$ cat src/rtl/reg_pkg.sv
`default_nettype none
// ============================================================================
// Package     : reg_pkg
// Description : Shared types for the CPU register file: register selectors,
//               ALU flag bundle, privilege mode and the status word.
// Revision    : 1.0 - initial release
// ============================================================================
package reg_pkg;

    // Architectural register selectors; R0..R12 and FP are general purpose.
    typedef enum logic [3:0] {
        R0, R1, R2, R3, R4, R5, R6, R7,
        R8, R9, R10, R11, R12, FP, SP, PC
    } reg_e;

    // Number of plain storage registers (R0..R12 plus FP).
    localparam int NUM_GPR = 14;

    typedef enum logic {
        MODE_KERNEL = 1'b0,
        MODE_USER   = 1'b1
    } cpu_mode_e;

    typedef struct packed {
        logic n;
        logic z;
        logic c;
        logic v;
    } alu_status_t;

    typedef struct packed {
        cpu_mode_e   mode;
        logic        imask;
        alu_status_t alu_status;
    } status_t;

    // Kernel mode, interrupts masked, all flags clear.
    localparam status_t STATUS_RESET = '{
        mode:       MODE_KERNEL,
        imask:      1'b1,
        alu_status: '0
    };

endpackage : reg_pkg
`default_nettype wire

$ cat src/rtl/status_reg.sv
`default_nettype none
// ============================================================================
// Module      : status_reg
// Description : Status register with a single saved slot for interrupt
//               entry/return. Exports the current mode for SP banking.
// Revision    : 1.0 - initial release
// ============================================================================
module status_reg
    import reg_pkg::*;
(
    input  logic        clk,
    input  logic        rst_n,
    input  logic        i_int_enter,
    input  logic        i_int_return,
    input  logic        i_status_we,
    input  status_t     i_status_in,
    input  logic        i_alu_status_we,
    input  alu_status_t i_alu_status_in,
    output status_t     o_status,
    output cpu_mode_e   o_mode
);

    status_t r_status;
    status_t r_saved;
    status_t w_status_nxt;
    status_t w_saved_nxt;

    // Next-state selection: interrupt entry beats return beats full write
    // beats a flags-only update.
    always_comb begin
        w_status_nxt = r_status;
        w_saved_nxt  = r_saved;
        if (i_int_enter) begin
            // Only one saved slot: a nested entry overwrites it.
            w_saved_nxt        = r_status;
            w_status_nxt.mode  = MODE_KERNEL;
            w_status_nxt.imask = 1'b1;
        end else if (i_int_return) begin
            w_status_nxt = r_saved;
        end else if (i_status_we) begin
            w_status_nxt = i_status_in;
        end else if (i_alu_status_we) begin
            w_status_nxt.alu_status = i_alu_status_in;
        end
    end

    // Status and saved-status registers.
    always_ff @(posedge clk or negedge rst_n) begin
        if (!rst_n) begin
            r_status <= STATUS_RESET;
            r_saved  <= STATUS_RESET;
        end else begin
            r_status <= w_status_nxt;
            r_saved  <= w_saved_nxt;
        end
    end

    assign o_status = r_status;
    assign o_mode   = r_status.mode;

endmodule : status_reg
`default_nettype wire

$ cat src/rtl/reg_file.sv
`default_nettype none
// ============================================================================
// Module      : reg_file
// Description : CPU architectural register file: R0-R12/FP storage, PC with
//               increment, banked kernel/user SP with push/pop adjust, two
//               combinational read ports and one write port.
// Revision    : 1.0 - initial release
// ============================================================================
module reg_file
    import reg_pkg::*;
#(
    parameter int               WIDTH     = 32,
    parameter logic [WIDTH-1:0] RESET_PC  = '0,
    parameter logic [WIDTH-1:0] RESET_KSP = '0,
    parameter logic [WIDTH-1:0] RESET_USP = '0
) (
    input  logic             clk,
    input  logic             rst_n,
    input  reg_e             sel_a,
    input  reg_e             sel_b,
    output logic [WIDTH-1:0] data_a,
    output logic [WIDTH-1:0] data_b,
    input  logic             we,
    input  reg_e             sel_w,
    input  logic [WIDTH-1:0] data_w,
    input  logic             pc_inc,
    input  logic             sp_inc,
    input  logic             sp_dec,
    input  logic             alu_status_we,
    input  alu_status_t      alu_status_in,
    input  logic             status_we,
    input  status_t          status_in,
    input  logic             int_enter,
    input  logic             int_return,
    output status_t          status,
    output logic [WIDTH-1:0] pc
);

    logic [WIDTH-1:0] r_gpr [NUM_GPR];
    logic [WIDTH-1:0] r_pc;
    logic [WIDTH-1:0] r_ksp;
    logic [WIDTH-1:0] r_usp;

    cpu_mode_e        w_mode;
    logic [WIDTH-1:0] w_sp_cur;
    logic [WIDTH-1:0] w_sp_nxt;
    logic [WIDTH-1:0] w_pc_nxt;
    logic             w_wr_gpr;

    status_reg u_status_reg (
        .clk             (clk),
        .rst_n           (rst_n),
        .i_int_enter     (int_enter),
        .i_int_return    (int_return),
        .i_status_we     (status_we),
        .i_status_in     (status_in),
        .i_alu_status_we (alu_status_we),
        .i_alu_status_in (alu_status_in),
        .o_status        (status),
        .o_mode          (w_mode)
    );

    // Bank select uses the pre-edge mode, so a mode change only affects
    // SP accesses from the following cycle on.
    assign w_sp_cur = (w_mode == MODE_KERNEL) ? r_ksp : r_usp;
    assign w_wr_gpr = we && (sel_w != SP) && (sel_w != PC);

    // Active SP next value: explicit write, then push, then pop; push and
    // pop together cancel out.
    always_comb begin
        w_sp_nxt = w_sp_cur;
        if (we && (sel_w == SP)) begin
            w_sp_nxt = data_w;
        end else if (sp_dec && !sp_inc) begin
            w_sp_nxt = w_sp_cur - 1'b1;
        end else if (sp_inc && !sp_dec) begin
            w_sp_nxt = w_sp_cur + 1'b1;
        end
    end

    // PC next value: explicit write beats increment.
    always_comb begin
        w_pc_nxt = r_pc;
        if (we && (sel_w == PC)) begin
            w_pc_nxt = data_w;
        end else if (pc_inc) begin
            w_pc_nxt = r_pc + 1'b1;
        end
    end

    // General-purpose storage; R0 is an ordinary writable register.
    always_ff @(posedge clk or negedge rst_n) begin
        if (!rst_n) begin
            for (int i = 0; i < NUM_GPR; i++) begin
                r_gpr[i] <= '0;
            end
        end else if (w_wr_gpr) begin
            r_gpr[sel_w] <= data_w;
        end
    end

    // PC and the two SP banks; only the bank for the current mode moves.
    always_ff @(posedge clk or negedge rst_n) begin
        if (!rst_n) begin
            r_pc  <= RESET_PC;
            r_ksp <= RESET_KSP;
            r_usp <= RESET_USP;
        end else begin
            r_pc <= w_pc_nxt;
            if (w_mode == MODE_KERNEL) begin
                r_ksp <= w_sp_nxt;
            end else begin
                r_usp <= w_sp_nxt;
            end
        end
    end

    // Read port A: current state only, no bypass of a same-cycle write.
    always_comb begin
        data_a = '0;
        case (sel_a)
            PC:      data_a = r_pc;
            SP:      data_a = w_sp_cur;
            default: data_a = r_gpr[sel_a];
        endcase
    end

    // Read port B: identical to port A.
    always_comb begin
        data_b = '0;
        case (sel_b)
            PC:      data_b = r_pc;
            SP:      data_b = w_sp_cur;
            default: data_b = r_gpr[sel_b];
        endcase
    end

    assign pc = r_pc;

endmodule : reg_file
`default_nettype wire

$ cat config.mk
export PLATFORM = asap7
export DESIGN_NAME = reg_file
export DESIGN_NICKNAME = d
export VERILOG_FILES = /design/src/rtl/reg_pkg.sv /design/src/rtl/status_reg.sv /design/src/rtl/reg_file.sv
export SDC_FILE = /design/constraint.sdc
export NUM_CORES = 1
export LEC_CHECK = 0
export BUFFER_PORTS_ARGS = -buffer_cell BUFx3_ASAP7_75t_R
export CAP_MARGIN = 20
export CORE_AREA = 1 1 38.1 38.3
export CORNER = TC
export CTS_BUF_LIST = BUFx2_ASAP7_75t_R
export DETAILED_ROUTE_END_ITERATION = 10
export DIE_AREA = 0 0 39.1 39.3
export GPL_ROUTABILITY_DRIVEN = 0
export MAX_ROUTING_LAYER = M5
export PLACE_DENSITY = 0.59
export SKIP_LAST_GASP = 1
export SYNTH_ARGS = -nofsm -noshare
export SYNTH_HDL_FRONTEND = slang
export SYNTH_HIERARCHICAL = 1
export SYNTH_MINIMUM_KEEP_SIZE = 0
export SYNTH_SLANG_ARGS = --single-unit
$ cat constraint.sdc
# times in ps, capacitances in fF
create_clock -name clk -period 510 [get_ports clk]
set_input_delay 76.5 -clock clk [delete_from_list [all_inputs] [get_ports clk]]
set_output_delay 76.5 -clock clk [all_outputs]
set_load 1 [all_outputs]
==> impl_results.md, run 1 <==
* CP Class: reg -> out
* CTS Buffer Depth at 3
* CP peak stage delay at 66 ps
* Largest net degree at the start of global routing at 114
* Die area at 1540 sq um
* Max VDD drop at 2710 uV
* Antenna viol nets, final at 0
* Global route overflow at 0
* Post-Route WL at 17,400 microns
* Synth top area share at 38.5%
* Maximum capacitance violations at 0
* Post-Syn Area at 547 sq um
* Synth area leaders: DFFASRHQNx1, AO21x1, NOR2x1, OA211x2, NAND2x1
* Critical-path maximum fanout at 7
* Die W at 39.1 microns
* Most instantiated library cell after synthesis: AO21x1
* Failing checks: negative setup slack
* Post-Synthesis Cells at 4,321
* Vias in the first global route at 37,600
* Ant. Diodes at 0
* Gr usage total at 17.2%
* FMAX at 1840 MHz
* Vias at 45,000
* Minimum clock period at 543 ps
* Clk slew on worst S/H paths at 30 ps
* Core area at 1370 sq um
* Skew final at 18.3 ps
* Synth Flop Type: DFFASRHQNx1
* Drt pass-1 iters at 4
* Crit-path cells: BUFx6f, INVx8, BUFx16f, AND2x2, AO21x2, NOR2x1, AO21x1, AND3x1, OR3x1, AO21x1, BUFx3
* Req. time, crit path at 434 ps
* Area of the multi-input gates at 292 sq um
* Endpoints failing setup at 62
* # IOs at 166
* CP Capture Type: primary output
* Fill cell total of the finished layout at 7,274
* Pre-CTS setup slack at 33.7 ps
* DR vias/cell at 8.17
* Share of cells above drive strength 1 at 27.6%
* Finished Core Util at 44.8%
* Worst EP arrival at 466 ps
* PnR worst setup slack at -32.6 ps
* Sequential cell area at 211 sq um
* Nets at 5,150
* Critical Path Source Type: register
* Post-DP HPWL at 11,100 microns
* Worst path slowest cell: DFFASRHQNx1
* Initial Util at 40.0%
* First-pass GRT wire length at 24,400 microns
* Routed len/inst at 3.16 microns
* Synth cell count leaders: AO21x1, NOR2x1, DFFASRHQNx1
* Tcrit/Tclk final at 106%
* Count of pins over their slew limit at 0
* PortBufs at 165
* First DRT Iteration DRCs at 1,303
* CTS tree: built
* Clock Sinks at 556
* Insertion delay to the later sink of the worst-skew pair at 141 ps
* DRC at 0
* Root buffer cell: BUFx2
* Syn Area/Cell at 0.127 sq um
* Die height at 39.3 microns
* Pwr dens at 7540 nW/um^2
* M4 routed WL at 2300 microns
* Largest area contributor in the netlist: DFFASRHQNx1
* Unique masters post-synth at 45
* Number of register bits inferred by synthesis at 556
* Final hold vios at 0
* Slew headroom at 31.7%
* Depth of the CTS H-tree at 3
* Placement row count at 137
* Status: complete, but fails checks
* M3 wire length at 8380 microns
* Leak at 414 nW
* Most common cell on crit path: AO21x1
* Unrepaired setup endpoints after global routing: true
* Worst Tran Pin Value at 218 ps
* Fraction of registers with async set/reset at 100%
* Area grow syn2layout at 12.2%
* Ys Warns at 33
* Seq/Total Area, Yosys at 38.5%
* WL M2 at 6220 microns
* HP Class: in -> reg
* CTS Buf Count at 104
power breakdown:
part	switching (W)	total, W	leakage (nW)	internal, W
Combinational	0.000870	0.00186	303	0.000989
Sequential	0.000355	0.00194	98.7	0.00158
Clock	0.000534	0.000836	12.4	0.000302
Total	0.00176	0.00463	414	0.00287
area by class of cell:
type	count	share of cell area (%)
repair inverters	3	0.0427
inverters	356	2.61
tie cells	556	3.96
multi-input cells	3010	47.6
flip-flops and latches	556	34.3
clock buffers	144	1.71
clock inverters	42	0.470
well taps	343	1.63
repair buffers	499	7.72
timing repair:
action                     in CTS  in global routing
setup buffers                  36                  7
gates cloned                   10                  0
hold buffers                  136                 25
pin swaps                      14                  8
hold endpoints to repair      655                 61
setup endpoints to repair      64                 64
cells by family after synthesis:
group,Yosys count,synth area share [%]
buffers and inverters,753,8.33
other,2,0.0160
XOR/XNOR,35,1.03
AO/OA/AOI/OAI,1522,28.5
AND/OR/NAND/NOR,1453,23.6
flip-flops,556,38.5
path summary, 6_finish.rpt:
kind	end	cells after the start	slack, ps	from
max	data_b[28]	11	-33	u_status_reg/o_mode
min	u_status_reg/o_mode	7	24	status_in[5]
max reg2reg	r_usp[27]	12	43	u_status_reg/o_mode
min reg2reg	r_usp[19]	1	62	r_usp[19]
max in group asynchronous	r_gpr[253]	8	311	rst_n
min in group asynchronous	r_gpr[168]	6	31	rst_n
routing by layer:
metal  part of all wire [%]  track usage (%)
M2                       36             31.3
M3                       48             26.7
M4                       13             3.92
M5                      2.8             2.54
M6                        0                -
M7                        0                -
state kept, by name, indices dropped and copies added (netlist names):
name / cells
r_gpr: 448
pc: 32
r_ksp: 32
r_usp: 32
u_status_reg/r_saved: 6
u_status_reg/o_status: 5
u_status_reg/o_mode: 1
worst max-delay path: cells and delay by family, from the launching register on:
family                 cells  cell delay, ps
AO/OA/AOI/OAI              3              79
buffers and inverters      4              91
flip-flops                 1              66
AND/OR/NAND/NOR            4              81
cell usage in the layout (no fill, tap or decap), drive strengths merged, types with 130 or more instances in the layout:
cell type,netlist,final
TIEHI,2,556
INV,356,400
NOR2,589,589
AND2,130,130
AND3,140,140
AO21,865,865
DFFASRHQN,556,556
OA211,372,372
BUF,397,643
NAND2,385,385
stage by stage:
stage | hold WS, ps | TNS (ps) | instances | power [W] | cell area (sq um)
floorplan | 49.8 | 0 | 4875 | 0.00336 | 572
global placement | 61.4 | 0 | 5109 | 0.00370 | 581
detailed placement | 60.7 | 0 | 5109 | 0.00371 | 581
CTS | 0.154 | -1641 | 5477 | 0.00461 | 611
global route | 0.853 | -3108 | 5509 | 0.00479 | 614
finish | 24.2 | -1195 | 5509 | 0.00463 | 614
Power figures use the tool's default switching activity.
==> run 2, diff against run 1 <==
- REMOVE_ABC_BUFFERS: unset -> 1
==> impl_results.md, run 2 (synthesis gave the netlist of run 1 again) <==
* Depth of the CTS H-tree at 3 (unchanged)
* CP startpoint: u_status_reg/o_mode
* Critical-path maximum fanout at 8 (+1)
* Post-Route WL at 16,900 microns (-2.8%)
* CP Class: reg -> out
* Core area at 1370 sq um (unchanged)
* Minimum clock period at 548 ps (+5.20 ps)
* CTS Buffer Depth at 3 (unchanged)
* Vias at 45,300 (+0.61%)
* Tcrit/Tclk final at 107% (+1.0 points)
* First-pass GRT wire length at 23,900 microns (-2.0%)
* Area grow syn2layout at 12.9%
* Largest net degree at the start of global routing at 78 (-32%)
* Ant. Diodes at 0 (unchanged)
* Drt pass-1 iters at 5 (+1)
* Worst EP arrival at 471 ps (+5 ps)
* Most frequent cells in the layout: AO21x1, NOR2x1, DFFASRHQNx1, TIEHIx1, NAND2x1
* HP Class: in -> reg
* Global route overflow at 0 (unchanged)
* Commonest non-fill, non-tap cell in the layout: AO21x1
* Max VDD drop at 1970 uV (-27%)
* RR Startpoint: u_status_reg/o_mode
* PnR worst setup slack at -37.8 ps (-5.20 ps)
* PortBufs at 165 (unchanged)
* Initial Util at 40.0% (unchanged)
* Root buffer cell: BUFx2
* Pwr dens at 7470 nW/um^2 (-0.96%)
* Req. time, crit path at 434 ps (about the same)
* WHS at 26.0 ps (+1.79 ps)
* Skew final at 14.3 ps (-3.95 ps)
* Pre-CTS setup slack at 62.2 ps (+28.6 ps)
* Critical Path Source Type: register
* Unrepaired setup endpoints after global routing: true
* Worst setup path endpoint: data_a[6]
* Die height at 39.3 microns (unchanged)
* Slew headroom at 33.4% (+1.7 points)
* Maximum capacitance violations at 0 (unchanged)
* Die W at 39.1 microns (unchanged)
* Max reg flops at 448 (unchanged)
* Register-to-register setup slack at -16 ps (-59 ps)
* Hold Path Depth at 6 (-1)
* Die area at 1540 sq um (unchanged)
* Nets at 5,192 (+0.82%)
* Worst Tran Pin Value at 213 ps (-5.46 ps)
* DR vias/cell at 8.17 (about the same)
* Final hold vios at 0 (unchanged)
* Routed len/inst at 3.05 microns (-3.4%)
* DRC at 0 (unchanged)
* CP Capture Type: primary output
* Leak at 420 nW (+1.5%)
* First DRT Iteration DRCs at 1,162 (-11%)
* Antenna viol nets, final at 0 (unchanged)
* R2R cell count at 14 (+2)
* Insertion delay to the later sink of the worst-skew pair at 142 ps (about the same)
* Vias in the first global route at 37,700 (+0.14%)
* Gr usage total at 16.7% (-0.51 points)
* Failing checks: negative setup slack
* Combinational Power Share at 40.1% (about the same)
* Share of cells above drive strength 1 at 28.1% (+0.47 points)
* Clock Sinks at 556 (unchanged)
* FMAX at 1830 MHz (-0.95%)
* CTS Buf Count at 106 (+1.9%)
* Reg with most FFs: r_gpr
* Count of pins over their slew limit at 0 (unchanged)
* Reg power frac at 42.1% (+0.3 points)
* Endpoints failing setup at 66 (+6.5%)
* Clk network pwr share at 17.8% (-0.2 points)
* Clk slew on worst S/H paths at 25 ps (-5 ps)
* # IOs at 166 (unchanged)
* Worst r2r dst: r_ksp[30]
* Post-DP HPWL at 10,800 microns (-3.3%)
* Placement row count at 137 (unchanged)
* Status: complete, but fails checks
* Net switching power at 0.00173 W (-1.7%)
* Sw Ratio at 37.4% (-0.52 points)
* CTS tree: built
* Cell internal pwr at 0.00289 W (+0.46%)
## run 2: changes by cell type in the layout (fill, tap and decap cells not counted), sizes merged
| cell | change |
|---|---|
| INV | -11 |
| CKINVDC | -1 |
| BUF | +46 |
## run 2: worst min path at each step
stage	slack, ps	from	to
after floorplan	50	rst_n	u_status_reg/o_status[4]
after global placement	62	r_usp[19]	r_usp[19]
after detailed placement	63	r_usp[19]	r_usp[19]
after CTS	0.00003	data_w[19]	r_usp[19]
after global routing	0.4	alu_status_we	u_status_reg/o_status[0]
final	26	alu_status_we	u_status_reg/o_status[0]
## run 2: power by group through the flow
stage	Sequential (W)	Clock (W)	Combinational, W
floorplan	0.00192	0	0.00134
global placement	0.00197	0	0.00172
detailed placement	0.00197	0	0.00173
CTS	0.00194	0.000830	0.00182
global route	0.00196	0.000882	0.00193
finish	0.00194	0.000822	0.00185
## run 2: area by class of cell
cell class,instances,area (sq um)
clock buffer,149,10.9
inverter,356,16.0
fill,7359,752
clock inverter,31,1.88
timing repair inverter,2,0.175
timing repair buffer,540,51.4
tap,343,10.0
tie,556,24.3
sequential,556,211
multi-input combinational,3010,293
## run 2: worst max-delay path, cell delays in order, from the launching register on
cell and delay, ps:
DFFASRHQNx1 72, INVx4 22, BUFx4f 28, INVx4 14, BUFx3 22, AO21x2 31
NOR2x1 13, AO21x1 28, AO222x2 41, AO21x1 29, BUFx3 22
## run 2: timing repair
item,CTS,global route
endpoints found under the hold margin,701,47
pin swaps,16,15
cloned,9,1
setup endpoints to repair,64,69
setup buffers,42,18
hold buffers,152,13
## run 2: per-layer routing
layer  GRT usage, %  vias up  wire [microns]
M7                -        -               0
M6                -        0               0
M5             2.10        0             337
M4             2.73      319            1950
M3             26.4     3231            8310
M2             31.1    25900            6300
M1                -    15900               -
## run 2: per-stage QoR
stage	std cells	utilization (%)	area [sq um]	total power, W	TNS, ps
final	5543	45.1	618	0.00462	-1540
after detailed placement	5129	42.6	584	0.00370	0
after global routing	5543	45.1	618	0.00478	-3968
after CTS	5511	44.8	614	0.00458	-2895
after floorplan	4478	-	542	0.00326	-53914
after global placement	5129	42.6	584	0.00369	0
==> run 3, diff against run 2 <==
- TNS_END_PERCENT: unset -> 5
- clock period: 510 -> 680 ps (I/O delays scaled with it)
==> impl_results.md, run 3 (synthesis gave the netlist of run 1 again) <==
* Die height at 39.3 microns (unchanged)
* CTS tree: built
* Tcrit/Tclk final at 96.7%
* Req. time, crit path at 578 ps (+144 ps)
* DRC at 0 (unchanged)
* HP Class: in -> reg
* Endpoints failing setup at 0 (-100%)
* # IOs at 166 (unchanged)
* Placement row count at 137 (unchanged)
* WL M2 at 6060 microns (-3.8%)
* Die W at 39.1 microns (unchanged)
* Share of cells above drive strength 1 at 24.6% (-3.6 points)
* Core area at 1370 sq um (unchanged)
* First DRT Iteration DRCs at 1,235 (+6.3%)
* Fill cell total of the finished layout at 7,289 (-0.95%)
* Critical-path maximum fanout at 42 (+34)
* CP Class: reg -> out
* Skew final at 15.9 ps (+1.61 ps)
* Commonest non-fill, non-tap cell in the layout: AO21x1
* Worst Tran Pin Value at 285 ps (+72.0 ps)
* Vias in the first global route at 36,700 (-2.5%)
* Initial Util at 40.0% (unchanged)
* PortBufs at 165 (unchanged)
* Gr usage total at 15.9% (-0.79 points)
* Insertion delay to the later sink of the worst-skew pair at 141 ps (about the same)
* CP Capture Type: primary output
* Minimum clock period at 658 ps
* M3 wire length at 7950 microns (-4.3%)
* Sequential cell area at 211 sq um (unchanged)
* Pwr dens at 5660 nW/um^2 (-24%)
* Ant. Diodes at 0 (unchanged)
* Reg with most FFs: r_gpr
* Setup TNS at 0 ps (+1540 ps)
* Vias at 43,500 (-3.8%)
* Depth of the CTS H-tree at 3 (unchanged)
* M4 routed WL at 1680 microns (-14%)
* Root buffer cell: BUFx2
* First-pass GRT wire length at 23,000 microns (-4.0%)
* Status: complete, no violations
* Non-filler instance count after layout at 5,332 (-3.8%)
* FMAX at 1520 MHz
* Largest net degree at the start of global routing at 125 (+60%)
* CTS Buffer Depth at 3 (unchanged)
* Area of the multi-input gates at 291 sq um (-0.55%)
* Slew headroom at 10.9% (-23 points)
* Global route overflow at 0 (unchanged)
* Maximum capacitance violations at 0 (unchanged)
* Area grow syn2layout at 8.87%
* Final hold vios at 0 (unchanged)
* Nets at 4,982 (-4.0%)
* Leak at 387 nW (-7.9%)
* Dpl cells at 5,070 (-1.2%)
* Clk slew on worst S/H paths at 28 ps (+3 ps)
* Count of pins over their slew limit at 0 (unchanged)
* DR vias/cell at 8.16 (about the same)
* Max VDD drop at 1380 uV (-30%)
* Routed len/inst at 3.01 microns (-1.3%)
* Most frequent cells in the layout: AO21x1, NOR2x1, DFFASRHQNx1, TIEHIx1, NAND2x1
* Max reg flops at 448 (unchanged)
* Worst EP arrival at 556 ps (+84 ps)
* Post-DP HPWL at 10,100 microns (-5.8%)
* CTS Buf Count at 104 (-1.9%)
* Drt pass-1 iters at 5 (unchanged)
* Post-Route WL at 16,000 microns (-5.1%)
* Die area at 1540 sq um (unchanged)
* Unrepaired setup endpoints after global routing: true
* Antenna viol nets, final at 0 (unchanged)
* Clock Sinks at 556 (unchanged)
* Critical Path Source Type: register
-- run 3: cell types whose count changed in the layout (fill, tap and decap cells not counted), moves of 5 or more --
cell	before	now
INVx2	31	24
BUFx6f	55	26
BUFx12f	9	0
BUFx4	5	0
BUFx3	290	211
BUFx2	313	236
AO21x2	23	1
AO21x1	842	864
AND2x2	114	130
AND2x4	16	0
-- run 3: critical path: stages (launching register included) --
cell	delay, ps
DFFASRHQNx1	78
INVx3	25
INVx4	37
BUFx6f	47
AO21x2	51
NOR2x1	14
AO21x1	29
AO222x2	44
AO21x1	28
BUFx3	22
-- run 3: what timing repair did --
item	in CTS	in global routing
hold buffers	52	32
hold endpoints to repair	552	272
setup buffers	0	0
setup endpoints to repair	0	7
-- run 3: metal layers --
metal  GRT usage (%)  part of all wire (%)  vias up
M7                 -                     0        -
M6                 -                     0        0
M5              2.10                   2.2        0
M4              2.41                    10      337
M3              25.4                    50     2903
M2              29.3                    38    24800
M1                 -                     -    15400
-- run 3: report_power, final --
part / switching, W / internal [W] / leakage (nW) / total, W
clock: 0.000381 / 0.000230 / 11.8 / 0.000611
sequential: 0.000268 / 0.00119 / 98.7 / 0.00146
combinational: 0.000614 / 0.000692 / 277 / 0.00131
total: 0.00126 / 0.00211 / 387 / 0.00337
-- run 3: final cells by class --
class	count	area share (%)
clock buffers	153	1.87
tie cells	556	4.08
inverters	356	2.67
multi-input cells	3010	48.8
well taps	343	1.68
clock inverters	24	0.247
flip-flops and latches	556	35.4
repair buffers	334	5.27
-- run 3: path summary, 6_finish.rpt --
kind	from	end	slack [ps]	cells after the start
max	u_status_reg/o_mode	data_b[30]	22	9
min	data_w[19]	r_usp[19]	23	4
max reg2reg	u_status_reg/o_mode	r_ksp[18]	122	9
min reg2reg	r_usp[19]	r_usp[19]	59	1
max in group asynchronous	rst_n	r_gpr[186]	504	6
min in group asynchronous	rst_n	r_gpr[24]	33	5
-- run 3: through the flow --
step | setup slack (ps) | power, W | util (%) | area, sq um | hold WS [ps]
2_1_floorplan | -326 | 0.00245 | - | 542 | 57.4
3_3_place_gp | 65.3 | 0.00276 | 42.1 | 577 | 59.2
5_1_grt | -6.80 | 0.00350 | 43.5 | 596 | 0.397
3_5_place_dp | 62.5 | 0.00276 | 42.1 | 577 | 60.3
4_1_cts | 16.3 | 0.00337 | 43.3 | 593 | 0.0568
6_report | 22.3 | 0.00337 | 43.5 | 596 | 22.9
